File: src/rtl/cpu_pkg.sv
// rtl/cpu_pkg.sv - shared CPU datapath constants and encodings
// Widths, write-back select encodings and the hard-wired zero register index.
package cpu_pkg;

  localparam int DATA_W = 8;
  localparam int ADDR_W = 4;

  // MEM/WB mux3 encoding
  localparam logic WB_SEL_ALU = 1'b0;
  localparam logic WB_SEL_MEM = 1'b1;

  localparam int R0 = 0;

endpackage

File: src/rtl/wb_regfile_if.sv
// rtl/wb_regfile_if.sv - write-back / register-file port bundle
// MEM/WB inputs, the two ID read ports and the trace outputs.
interface wb_regfile_if #(
  parameter int DATA_W = 8,
  parameter int ADDR_W = 4,
  parameter int CNT_W  = 16
);

  logic              wb_sel;
  logic              wb_en;
  logic [ADDR_W-1:0] wb_addr;
  logic [DATA_W-1:0] alu_data;
  logic [DATA_W-1:0] mem_data;
  logic [ADDR_W-1:0] rs_addr;
  logic [ADDR_W-1:0] rt_addr;
  logic [DATA_W-1:0] rs_data;
  logic [DATA_W-1:0] rt_data;
  logic [DATA_W-1:0] wb_data;
  logic [ADDR_W-1:0] last_wr_addr;
  logic [DATA_W-1:0] last_wr_data;
  logic [CNT_W-1:0]  wr_count;

  modport master (
    output wb_sel, wb_en, wb_addr, alu_data, mem_data, rs_addr, rt_addr,
    input  rs_data, rt_data, wb_data, last_wr_addr, last_wr_data, wr_count
  );

  modport slave (
    input  wb_sel, wb_en, wb_addr, alu_data, mem_data, rs_addr, rt_addr,
    output rs_data, rt_data, wb_data, last_wr_addr, last_wr_data, wr_count
  );

endinterface

File: src/rtl/regfile_2r1w.sv
// rtl/regfile_2r1w.sv - 2-read 1-write register storage
// Raw storage only: no bypass and no zero-register handling.
module regfile_2r1w
  import cpu_pkg::*;
#(
  parameter int DATA_W = cpu_pkg::DATA_W,
  parameter int ADDR_W = cpu_pkg::ADDR_W
) (
  input  logic              clk,
  input  logic              rst_n,
  input  logic              we,
  input  logic [ADDR_W-1:0] waddr,
  input  logic [DATA_W-1:0] wdata,
  input  logic [ADDR_W-1:0] raddr_a,
  output logic [DATA_W-1:0] rdata_a,
  input  logic [ADDR_W-1:0] raddr_b,
  output logic [DATA_W-1:0] rdata_b
);

  localparam int DEPTH = 2 ** ADDR_W;

  logic [DATA_W-1:0] mem [DEPTH];

  always_ff @(posedge clk or negedge rst_n) begin
    if (!rst_n) begin
      for (int i = 0; i < DEPTH; i++) begin
        mem[i] <= '0;
      end
    end else if (we) begin
      mem[waddr] <= wdata;
    end
  end

  // Depth is a full power of two, so every index is in range.
  assign rdata_a = mem[raddr_a];
  assign rdata_b = mem[raddr_b];

endmodule

File: src/rtl/wb_regfile.sv
// rtl/wb_regfile.sv - write-back stage and architectural register file
// Write-back mux, same-cycle read bypass, R0 handling, write trace and counter.
module wb_regfile
  import cpu_pkg::*;
#(
  parameter int DATA_W   = cpu_pkg::DATA_W,
  parameter int ADDR_W   = cpu_pkg::ADDR_W,
  parameter bit ZERO_REG = 1'b1,
  parameter int CNT_W    = 16
) (
  input  logic        clk,
  input  logic        rst_n,
  wb_regfile_if.slave bus
);

  localparam logic [ADDR_W-1:0] R0_IDX = ADDR_W'(R0);

  logic [DATA_W-1:0] wb_data_c;
  logic [DATA_W-1:0] raw_a;
  logic [DATA_W-1:0] raw_b;
  logic [DATA_W-1:0] rs_c;
  logic [DATA_W-1:0] rt_c;
  logic              wr_to_r0;
  logic              commit;
  logic [ADDR_W-1:0] last_addr_q;
  logic [DATA_W-1:0] last_data_q;
  logic [CNT_W-1:0]  count_q;

  assign wb_data_c = (bus.wb_sel == WB_SEL_MEM) ? bus.mem_data : bus.alu_data;

  // A write to R0 is dropped entirely: storage, trace and counter all ignore it.
  assign wr_to_r0 = ZERO_REG && (bus.wb_addr == R0_IDX);
  assign commit   = bus.wb_en && !wr_to_r0;

  regfile_2r1w #(
    .DATA_W (DATA_W),
    .ADDR_W (ADDR_W)
  ) u_regs (
    .clk     (clk),
    .rst_n   (rst_n),
    .we      (commit),
    .waddr   (bus.wb_addr),
    .wdata   (wb_data_c),
    .raddr_a (bus.rs_addr),
    .rdata_a (raw_a),
    .raddr_b (bus.rt_addr),
    .rdata_b (raw_b)
  );

  always_comb begin
    rs_c = raw_a;
    if (commit && (bus.rs_addr == bus.wb_addr)) begin
      rs_c = wb_data_c;
    end
    if (ZERO_REG && (bus.rs_addr == R0_IDX)) begin
      rs_c = '0;
    end
  end

  always_comb begin
    rt_c = raw_b;
    if (commit && (bus.rt_addr == bus.wb_addr)) begin
      rt_c = wb_data_c;
    end
    if (ZERO_REG && (bus.rt_addr == R0_IDX)) begin
      rt_c = '0;
    end
  end

  always_ff @(posedge clk or negedge rst_n) begin
    if (!rst_n) begin
      last_addr_q <= '0;
      last_data_q <= '0;
      count_q     <= '0;
    end else if (commit) begin
      last_addr_q <= bus.wb_addr;
      last_data_q <= wb_data_c;
      if (count_q != '1) begin
        count_q <= count_q + CNT_W'(1);
      end
    end
  end

  assign bus.wb_data      = wb_data_c;
  assign bus.rs_data      = rs_c;
  assign bus.rt_data      = rt_c;
  assign bus.last_wr_addr = last_addr_q;
  assign bus.last_wr_data = last_data_q;
  assign bus.wr_count     = count_q;

endmodule

File: src/flat_wrapper.sv
// flat-port wrapper written by rule: the top's interface ports become plain ports
module wb_regfile_flat import cpu_pkg::*;
#(
  parameter int DATA_W   = cpu_pkg::DATA_W,
  parameter int ADDR_W   = cpu_pkg::ADDR_W,
  parameter bit ZERO_REG = 1'b1,
  parameter int CNT_W    = 16
)
  (clk, rst_n, bus_wb_sel, bus_wb_en, bus_wb_addr, bus_alu_data, bus_mem_data, bus_rs_addr, bus_rt_addr, bus_rs_data, bus_rt_data, bus_wb_data, bus_last_wr_addr, bus_last_wr_data, bus_wr_count);
  wb_regfile_if #(.DATA_W(DATA_W), .ADDR_W(ADDR_W), .CNT_W(CNT_W)) bus_i ();
  input  logic clk;
  input  logic rst_n;
  input wire logic [$bits(bus_i.wb_sel)-1:0] bus_wb_sel;
  input wire logic [$bits(bus_i.wb_en)-1:0] bus_wb_en;
  input wire logic [$bits(bus_i.wb_addr)-1:0] bus_wb_addr;
  input wire logic [$bits(bus_i.alu_data)-1:0] bus_alu_data;
  input wire logic [$bits(bus_i.mem_data)-1:0] bus_mem_data;
  input wire logic [$bits(bus_i.rs_addr)-1:0] bus_rs_addr;
  input wire logic [$bits(bus_i.rt_addr)-1:0] bus_rt_addr;
  output wire logic [$bits(bus_i.rs_data)-1:0] bus_rs_data;
  output wire logic [$bits(bus_i.rt_data)-1:0] bus_rt_data;
  output wire logic [$bits(bus_i.wb_data)-1:0] bus_wb_data;
  output wire logic [$bits(bus_i.last_wr_addr)-1:0] bus_last_wr_addr;
  output wire logic [$bits(bus_i.last_wr_data)-1:0] bus_last_wr_data;
  output wire logic [$bits(bus_i.wr_count)-1:0] bus_wr_count;
  assign bus_i.wb_sel = bus_wb_sel;
  assign bus_i.wb_en = bus_wb_en;
  assign bus_i.wb_addr = bus_wb_addr;
  assign bus_i.alu_data = bus_alu_data;
  assign bus_i.mem_data = bus_mem_data;
  assign bus_i.rs_addr = bus_rs_addr;
  assign bus_i.rt_addr = bus_rt_addr;
  assign bus_rs_data = bus_i.rs_data;
  assign bus_rt_data = bus_i.rt_data;
  assign bus_wb_data = bus_i.wb_data;
  assign bus_last_wr_addr = bus_i.last_wr_addr;
  assign bus_last_wr_data = bus_i.last_wr_data;
  assign bus_wr_count = bus_i.wr_count;
  wb_regfile #(.DATA_W(DATA_W), .ADDR_W(ADDR_W), .ZERO_REG(ZERO_REG), .CNT_W(CNT_W)) u_core (.clk(clk), .rst_n(rst_n), .bus(bus_i));
endmodule
File: config.mk
export PLATFORM = asap7
export DESIGN_NAME = wb_regfile_flat
export DESIGN_NICKNAME = d
export VERILOG_FILES = /design/src/rtl/cpu_pkg.sv /design/src/rtl/wb_regfile_if.sv /design/src/rtl/regfile_2r1w.sv /design/src/rtl/wb_regfile.sv /design/src/flat_wrapper.sv
export SDC_FILE = /design/constraint.sdc
export NUM_CORES = 1
export LEC_CHECK = 0
export BUFFER_PORTS_ARGS = -buffer_cell BUFx4_ASAP7_75t_R
export CAP_MARGIN = 20
export CELL_PAD_IN_SITES_DETAIL_PLACEMENT = 1
export CELL_PAD_IN_SITES_GLOBAL_PLACEMENT = 2
export CORE_MARGIN = 1
export CORE_UTILIZATION = 37
export CORNER = TC
export DETAILED_ROUTE_END_ITERATION = 8
export GPL_ROUTABILITY_DRIVEN = 0
export GPL_TIMING_DRIVEN = 1
export PLACE_DENSITY_LB_ADDON = 0.25
export SYNTH_ARGS = -nofsm -noshare
export SYNTH_HDL_FRONTEND = slang
export SYNTH_SLANG_ARGS = --single-unit
File: constraint.sdc
# times in ps, capacitances in fF
create_clock -name clk -period 324 [get_ports clk]
set_clock_uncertainty 20 [all_clocks]
set_input_delay 64.8 -clock clk [delete_from_list [all_inputs] [get_ports clk]]
set_output_delay 64.8 -clock clk [all_outputs]
set_load 1 [all_outputs]
==> results.json, run 1 <==
{
  "total_switching_power_w": 0.000680,
  "cts_buffer_depth": 2,
  "report.final.slew_viol_count": 0,
  "fp.dieArea_um2": 458,
  "crit_top_cell": "OA211x2",
  "worst_slew_pin_slew_ps": 140,
  "ys.flop_type": "DFFASRHQNx1",
  "min_period_ps": 426,
  "reported_leakage_power_nw": 134,
  "postSynthCellCount": 1057,
  "critPathCaptureType": "primary output",
  "number_of_storage_elements_in_the_synthesis_netlist": 148,
  "crit-reg2reg-capture": "u_core.bus.wr_count[13]",
  "power-per-cell-area_mw_per_mm2": 11900,
  "wirelength_mm": 4.17,
  "r2r.worst_path.cells": 5,
  "yosys_warnings": 1,
  "grtUsageTotal": 0.111,
  "fraction_of_layout_cells_with_a_size_suffix_above_1": 0.441,
  "clk_transition_reported_paths_ps": 19,
  "grt.m4_usage": 0.0273,
  "max_cap_viols": 0,
  "power.share.combinational": 0.385,
  "cts_tree": "done",
  "finalWorstSetupSlack_ps": -102,
  "gr-usage-m2": 0.274,
  "ws_path_type": "reg2out",
  "floorplan.core_area_um2": 371,
  "rsz_0062_raised_after_global_routing": "yes",
  "crit-reg2reg-launch": "u_core.bus.wr_count[2]",
  "fp.dieH_um": 21.4,
  "failing_checks": "negative setup slack",
  "worst_setup_path_start_kind": "flip-flop",
  "antenna-diode-count": 0,
  "cts_inserted_buffers": 17,
  "hold_path.class": "in2async",
  "internal_power_w": 0.00143,
  "root_buffer": "BUFx4",
  "layout-area-overhead-vs-synth_pct": 26.9,
  "slowest_delay_ps": 80,
  "boundary_pins": 84,
  "async_flop_share": 1.00,
  "maxClockFrequency_mhz": 2350,
  "power.total_w": 0.00211,
  "timing.critical_path.fanout_max": 3,
  "pwr-share-seq": 0.360,
  "outcome": "complete, but fails checks",
  "setup_violations": 16,
  "m3_grt_util": 0.221,
  "gr-total-overflow": 0,
  "reg2reg_slack_ps": 13,
  "detailedPlace.worstSlack_ps": -68.2,
  "syn-mean-instance-area_um2": 0.132,
  "synth_sequential_area_ratio": 0.403,
  "critical_path.cell_chain": "NAND2x1 > OA211x2 > OA33x2 > OA211x2 > OA21x2 > BUFx6f",
  "floorplan.initialDensity": 0.376,
  "pin_count_of_the_biggest_net_entering_global_routing": 36,
  "synth_area_um2": 139,
  "routed_via_density": 7.35,
  "cts.sinks": 148,
  "finalHoldWorstSlack_ps": 4.94,
  "detailedRoute.firstPassIterationCount": 4,
  "final_net_count": 1435,
  "antenna_violating_nets_post_route": 0,
  "global_route.peak_usage_layer": "M2",
  "finalHoldViolCount": 0,
  "post-route-period-util": 1.31,
  "hpwlAfterDp_mm": 3.13,
  "max-vdd-ir-drop_mv": 4.19,
  "library_cell_contributing_the_largest_single_delay_on_the_critical_path": "DFFASRHQNx1",
  "global_route_wire_length_before_repair_mm": 6.17,
  "grt_pass1_vias": 10300,
  "first_iter_violations": 366,
  "vias": 11500,
  "routed_wire_length_per_instance_um": 2.68,
  "route.detailed.drc": 0,
  "die-width_um": 21.4,
  "required_ps": 239,
  "rows": 71,
  "clk_latency_ps": 89,
  "port_buffers": 83,
  "critPathArrivalTime_ps": 341,
  "netlist-cell-type-count": 37,
  "power.clock.fraction": 0.255,
  "swShare": 0.322,
  "ctsHtreeMaxLevel": 4,
  "maxSlewHeadroom": 0.564
}
## final cells by class
type | count | area [um2]
fill | 2516 | 194
tap | 142 | 4.14
sequential | 148 | 56.1
timing repair buffer | 269 | 27.7
clock inverter | 10 | 1.44
multi-input combinational | 693 | 70.9
clock buffer | 22 | 4.33
tie | 148 | 6.47
inverter | 126 | 5.55
## per-stage QoR
step | setup TNS, ps | cells | area, um2 | util
after CTS | -1520 | 1553 | 176 | 0.475
final | -1430 | 1558 | 177 | 0.477
after global routing | -1597 | 1558 | 177 | 0.477
after detailed placement | -1217 | 1501 | 168 | 0.453
after global placement | -1181 | 1501 | 168 | 0.453
after floorplan | -28.1 | 1204 | 149 | -
## power groups by stage
stage	sequential [W]	combinational, W	clock, W
after floorplan	0.000768	0.000536	0
after detailed placement	0.000771	0.000769	0
after global routing	0.000767	0.000846	0.000560
after CTS	0.000759	0.000804	0.000542
final	0.000759	0.000812	0.000537
after global placement	0.000771	0.000764	0
## synth_stat cells (all sizes together), types with 8 or more instances
cell	n	area (um2)
OR4	15	1.56
NAND2	202	17.7
AO221	16	2.33
DFFASRHQN	148	56.1
AND3	8	0.700
INV	126	5.53
OA211	101	11.8
BUF	89	6.95
NOR2	20	1.81
AND2	26	2.33
OA21	145	14.8
XNOR2	14	2.26
OA33	11	1.60
OR3	30	2.62
AO21	73	6.39
## cells in the final DEF, fill, tap and decap left out, drive strengths merged, types with 8 or more instances in the layout
| cell type | Yosys | final |
|---|---|---|
| AND3 | 8 | 8 |
| OA211 | 101 | 101 |
| OA21 | 145 | 145 |
| OA33 | 11 | 11 |
| OR4 | 15 | 15 |
| INV | 126 | 134 |
| NAND2 | 202 | 202 |
| NOR2 | 20 | 20 |
| AO21 | 73 | 73 |
| BUF | 89 | 291 |
| DFFASRHQN | 148 | 148 |
| AND2 | 26 | 26 |
| TIEHI | 1 | 148 |
| OR3 | 30 | 30 |
| XNOR2 | 14 | 14 |
| AO221 | 16 | 16 |
## registers in the layout, indices dropped and copies added (netlist names)
| signal | count |
|---|---|
| u_core.bus.last_wr_addr | 4 |
| u_core.bus.last_wr_data | 8 |
| u_core.bus.wr_count | 16 |
| u_core.u_regs.mem | 120 |
## critical path, delay by kind of cell (launching register included)
kind,cells,cell delay [ps]
AO/OA/AOI/OAI,4,140
flip-flops,1,80
buffers and inverters,1,17
AND/OR/NAND/NOR,1,14
## metal layers
layer	wire length (um)	vias to the layer above
M7	0	-
M6	0	0
M5	68	0
M4	328	64
M3	2030	625
M2	1750	6631
M1	-	4136
## cell families (layout without fill, tap and decap cells)
family	Yosys count	after routing	synth area share
flip-flops	148	148	0.403
AO/OA/AOI/OAI	367	367	0.288
XOR/XNOR	18	18	0.0208
AND/OR/NAND/NOR	308	308	0.198
buffers and inverters	215	427	0.0896
other	1	148	0.000314
## how the worst max path moves through the flow
| stage | from | cells past startpoint | to | slack, ps |
|---|---|---|---|---|
| 5_1_grt | u_core.u_regs.mem[68] | 6 | bus_rt_data[4] | -112 |
| 3_3_place_gp | bus_rt_addr[0] | 8 | bus_rt_data[3] | -67 |
| 3_5_place_dp | bus_rt_addr[0] | 8 | bus_rt_data[3] | -68 |
| 6_report | u_core.u_regs.mem[71] | 6 | bus_rs_data[7] | -102 |
| 4_1_cts | u_core.u_regs.mem[68] | 6 | bus_rs_data[4] | -109 |
| 2_1_floorplan | bus_wb_addr[3] | 8 | bus_rt_data[0] | -4 |
## what timing repair did
action / CTS / global route
endpoints found under the hold margin: 31 / 0
pin swaps: 73 / 56
hold buffers: 5 / 0
resized for setup: 38 / 7
endpoints found under the setup margin: 19 / 21
setup buffers: 15 / 5
Power figures use the tool's default switching activity.
==> run 2: changes to the inputs <==
Settings changed: HOLD_SLACK_MARGIN from default to 6.0, PLACE_DENSITY from default to 0.85, PLACE_DENSITY_LB_ADDON 0.25 to default.
==> results.json, run 2 (same netlist as run 1, synthesis figures left out) <==
{
  "finalWorstSetupSlack_ps": -97.5,
  "pin_count_of_the_biggest_net_entering_global_routing": 40,
  "power.share.combinational": 0.391,
  "timing.critical_path.fanout_max": 3,
  "grtUsageTotal": 0.111,
  "layout-area-overhead-vs-synth_pct": 27.9,
  "vias": 11500,
  "clk_transition_reported_paths_ps": 20,
  "report.final.slew_viol_count": 0,
  "clk_latency_ps": 90,
  "detailedRoute.firstPassIterationCount": 4,
  "post-place-cells": 1512,
  "ws_path_type": "reg2out",
  "power.clock.fraction": 0.244,
  "placement.cell_area_um2": 169,
  "floorplan.core_area_um2": 371,
  "antenna_violating_nets_post_route": 0,
  "boundary_pins": 84,
  "gr-total-overflow": 0,
  "critPathArrivalTime_ps": 337,
  "max-vdd-ir-drop_mv": 3.52,
  "failing_checks": "negative setup slack",
  "routed_wire_length_per_instance_um": 2.66,
  "internal_power_w": 0.00139,
  "critPathCaptureType": "primary output",
  "hold_path.class": "in2reg",
  "route.detailed.drc": 0,
  "first_iter_violations": 294,
  "fp.dieH_um": 21.4,
  "antenna-diode-count": 0,
  "max_cap_viols": 0,
  "setup_violations": 16,
  "rsz_0062_raised_after_global_routing": "yes",
  "ctsHtreeMaxLevel": 4,
  "routed_via_density": 7.32,
  "outcome": "complete, but fails checks",
  "floorplan.initialDensity": 0.376,
  "total_switching_power_w": 0.000693,
  "post-route-period-util": 1.30,
  "maxSlewHeadroom": 0.435,
  "cts_buffer_depth": 2,
  "final_cell_mix": "NAND2x1, BUFx3, DFFASRHQNx1, TIEHIx1, OA21x2",
  "die-width_um": 21.4,
  "cts_inserted_buffers": 17,
  "fp.dieArea_um2": 458,
  "cts_tree": "done",
  "finalHoldViolCount": 0,
  "swShare": 0.332,
  "hpwlAfterDp_mm": 3.16,
  "commonest_non_fill_non_tap_cell_in_the_layout": "NAND2x1",
  "maxClockFrequency_mhz": 2370,
  "worst_setup_path_start_kind": "flip-flop",
  "root_buffer": "BUFx4",
  "wirelength_mm": 4.18,
  "largest_register_ffs": 120,
  "grt_pass1_vias": 10600,
  "required_ps": 239,
  "detailedPlace.worstSlack_ps": -68.0,
  "min_period_ps": 421,
  "multi_input_area_um2": 70.9,
  "fraction_of_layout_cells_with_a_size_suffix_above_1": 0.447,
  "reported_leakage_power_nw": 136,
  "worst_slew_pin_slew_ps": 181,
  "fin_util": 0.480,
  "fillerInstances": 2494,
  "design_area_um2": 178,
  "global_route_wire_length_before_repair_mm": 6.20,
  "regArea_um2": 56.1,
  "port_buffers": 83,
  "layoutNonFillerInstCount": 1575,
  "setup-tns-final_ps": -1421,
  "power-per-cell-area_mw_per_mm2": 11700,
  "largest-register": "u_core.u_regs.mem",
  "final_net_count": 1452,
  "cts.sinks": 148,
  "pwr-share-seq": 0.365,
  "rows": 71
}
==> run 2: power groups by stage <==
| stage | Clock [W] | Combinational (W) | Sequential, W |
|---|---|---|---|
| after detailed placement | 0 | 0.000773 | 0.000773 |
| after global placement | 0 | 0.000764 | 0.000773 |
| after floorplan | 0 | 0.000536 | 0.000768 |
| final | 0.000509 | 0.000816 | 0.000762 |
| after global routing | 0.000531 | 0.000851 | 0.000769 |
| after CTS | 0.000513 | 0.000808 | 0.000762 |
==> run 2: layer usage <==
metal	wire length, um	part of all wire	track usage	up-vias
M5	48	0.011	0.0166	0
M2	1620	0.39	0.262	6616
M1	-	-	-	4170
M3	2120	0.51	0.231	682
M6	0	0	0	0
M7	0	0	0	-
M4	399	0.095	0.0299	57
==> run 2: worst paths after layout <==
check                                        startpoint                          to  slack (ps)  cells after the start
worst max-delay path              u_core.u_regs.mem[85]              bus_rs_data[5]         -97                      6
worst min-delay path                          bus_wb_en  u_core.bus.last_wr_addr[1]          16                      3
worst max register to register   u_core.bus.wr_count[2]     u_core.bus.wr_count[13]          16                      5
worst min register to register  u_core.bus.wr_count[15]     u_core.bus.wr_count[15]          48                      1
max in group asynchronous                         rst_n       u_core.u_regs.mem[48]         177                      4
min in group asynchronous                         rst_n      u_core.u_regs.mem[113]          18                      4
==> run 2: cell type report <==
cell class / count / share of cell area
well taps: 142 / 0.0233
multi-input cells: 693 / 0.398
tie cells: 148 / 0.0364
clock inverters: 14 / 0.0115
repair buffers: 286 / 0.164
inverters: 126 / 0.0314
flip-flops and latches: 148 / 0.315
clock buffers: 18 / 0.0201
==> run 2: repair_timing <==
item | CTS | global route
hold buffers | 10 | 1
endpoints found under the setup margin | 18 | 17
pin swaps | 71 | 57
cloned | 0 | 0
setup buffers | 15 | 5
gates resized for setup | 37 | 1
endpoints found under the hold margin | 43 | 1
==> run 2: worst max-delay path: stages, from the launching register on <==
cell         delay (ps)
DFFASRHQNx1          75
NAND2x1              12
OA211x2              37
OA33x2               40
OA211x2              37
OA21x2               27
BUFx6f               18
==> run 2: through the flow <==
stage | hold slack (ps) | power, W
floorplan | 23.6 | 0.00130
global placement | 37.1 | 0.00154
detailed placement | 37.2 | 0.00155
CTS | 6.17 | 0.00208
global route | 9.68 | 0.00215
finish | 15.9 | 0.00209
==> run 3: changes to the inputs <==
Settings changed: MAX_ROUTING_LAYER from default to M5, REMOVE_ABC_BUFFERS from default to 1.
==> results.json, run 3 (same netlist as run 1, synthesis figures left out) <==
{
  "rsz_0062_raised_after_global_routing": "yes",
  "total_switching_power_w": 0.000688,
  "fraction_of_layout_cells_with_a_size_suffix_above_1": 0.438,
  "route.detailed.drc": 0,
  "min-delay-start": "bus_wb_addr[1]",
  "reg2reg_slack_ps": 20,
  "hold_path_end": "u_core.bus.last_wr_addr[1]",
  "r2r.worst_path.cells": 5,
  "commonest_non_fill_non_tap_cell_in_the_layout": "NAND2x1",
  "routed_wire_length_per_instance_um": 2.61,
  "finalHoldWorstSlack_ps": 15.6,
  "power.share.combinational": 0.390,
  "finalWorstSetupSlack_ps": -100,
  "worst_slew_pin_slew_ps": 176,
  "fp.dieH_um": 21.4,
  "power-per-cell-area_mw_per_mm2": 11800,
  "maxClockFrequency_mhz": 2360,
  "critPathArrivalTime_ps": 340,
  "hold_path.class": "in2reg",
  "crit-reg2reg-launch": "u_core.bus.wr_count[2]",
  "wirelength_mm": 4.08,
  "global_route_wire_length_before_repair_mm": 6.14,
  "final_net_count": 1440,
  "whs_path_depth": 3,
  "clk_latency_ps": 90,
  "floorplan.core_area_um2": 371,
  "vias": 11500,
  "grtUsageTotal": 0.143,
  "detailedRoute.firstPassIterationCount": 4,
  "required_ps": 239,
  "swShare": 0.331,
  "cts_tree": "done",
  "pwr-share-seq": 0.365,
  "post-route-period-util": 1.31,
  "gr-total-overflow": 0,
  "report.final.slew_viol_count": 0,
  "maxSlewHeadroom": 0.450,
  "power.clock.fraction": 0.245,
  "finalHoldViolCount": 0,
  "final_cell_mix": "NAND2x1, BUFx3, DFFASRHQNx1, TIEHIx1, OA21x2",
  "ws_path_type": "reg2out",
  "floorplan.initialDensity": 0.376,
  "antenna-diode-count": 0,
  "setup-tns-final_ps": -1411,
  "cts_inserted_buffers": 17,
  "root_buffer": "BUFx4",
  "critPathCaptureType": "primary output",
  "antenna_violating_nets_post_route": 0,
  "fp.dieArea_um2": 458,
  "fillerInstances": 2495,
  "grt_pass1_vias": 10800,
  "rows": 71,
  "internal_power_w": 0.00139,
  "routed_via_density": 7.33,
  "min_period_ps": 424,
  "cts.sinks": 148,
  "ctsHtreeMaxLevel": 4,
  "max_cap_viols": 0,
  "port_buffers": 83,
  "clk_transition_reported_paths_ps": 17,
  "timing.critical_path.fanout_max": 3,
  "outcome": "complete, but fails checks",
  "pin_count_of_the_biggest_net_entering_global_routing": 35,
  "hpwlAfterDp_mm": 3.16,
  "cts_buffer_depth": 2,
  "failing_checks": "negative setup slack",
  "crit-reg2reg-capture": "u_core.bus.wr_count[13]",
  "largest-register": "u_core.u_regs.mem",
  "first_iter_violations": 380,
  "setup_violations": 16,
  "max-vdd-ir-drop_mv": 3.45,
  "die-width_um": 21.4,
  "detailedPlace.worstSlack_ps": -72.5,
  "boundary_pins": 84,
  "layout-area-overhead-vs-synth_pct": 26.5,
  "worst_setup_path_start_kind": "flip-flop",
  "largest_register_ffs": 120,
  "reported_leakage_power_nw": 133
}
run 3: cell count changes in the layout (fill, tap and decap cells not counted), moves of 3 or more:
| cell | previous run | this run |
|---|---|---|
| INVx1 | 121 | 124 |
| BUFx2 | 11 | 3 |
| NAND2x1 | 198 | 202 |
| BUFx6f | 52 | 45 |
| NAND2x2 | 4 | 0 |
| INVx2 | 5 | 2 |
run 3: timing repair:
item,4_1_cts,5_1_grt
pin swaps,74,23
resized for setup,37,0
endpoints found under the hold margin,33,0
endpoints found under the setup margin,20,16
hold buffers,3,0
setup buffers,13,2
run 3: worst max-delay path, cell delays in order, from the launching register on:
cell and delay, ps:
DFFASRHQNx1 73, NAND2x1 12, OA211x2 38, OA33x2 45
OA211x2 40, OA21x2 26, BUFx6f 17
run 3: metrics by stage:
| step | utilization | instances | power (W) | instance area, um2 |
|---|---|---|---|---|
| after global routing | 0.475 | 1563 | 0.00214 | 176 |
| after CTS | 0.475 | 1561 | 0.00208 | 176 |
| after floorplan | - | 1115 | 0.00125 | 139 |
| after global placement | 0.454 | 1513 | 0.00154 | 168 |
| final | 0.475 | 1563 | 0.00208 | 176 |
| after detailed placement | 0.454 | 1513 | 0.00155 | 168 |
run 3: worst max path at each step:
stage	startpoint	to	depth (start not counted)
after floorplan	bus_wb_addr[3]	bus_rt_data[0]	5
after global placement	bus_rt_addr[1]	bus_rt_data[4]	8
after detailed placement	bus_rt_addr[1]	bus_rt_data[4]	8
after CTS	u_core.u_regs.mem[45]	bus_rt_data[5]	6
after global routing	u_core.u_regs.mem[47]	bus_rt_data[7]	6
final	u_core.u_regs.mem[44]	bus_rt_data[4]	6
run 3: power groups by stage:
stage / logic, W / clock network, W / registers [W]
after CTS: 0.000808 / 0.000514 / 0.000759
after floorplan: 0.000487 / 0 / 0.000767
after detailed placement: 0.000777 / 0 / 0.000770
after global placement: 0.000768 / 0 / 0.000769
final: 0.000811 / 0.000509 / 0.000758
after global routing: 0.000845 / 0.000533 / 0.000765
run 3: final cells by class:
class | count | area (um2) | share of cell area
Multi-Input combinational cell | 693 | 70.6 | 0.401
Sequential cell | 148 | 56.1 | 0.319
Timing Repair Buffer | 274 | 27.6 | 0.157
Tie cell | 148 | 6.47 | 0.0368
Inverter | 126 | 5.54 | 0.0315
Tap cell | 142 | 4.14 | 0.0235
Clock buffer | 18 | 3.57 | 0.0203
Clock inverter | 14 | 2.08 | 0.0118
run 3: per-layer routing:
| metal | track usage | routed length, um |
|---|---|---|
| M7 | - | 0 |
| M6 | - | 0 |
| M5 | 0.0258 | 104 |
| M4 | 0.0218 | 323 |
| M3 | 0.239 | 2140 |
| M2 | 0.243 | 1520 |
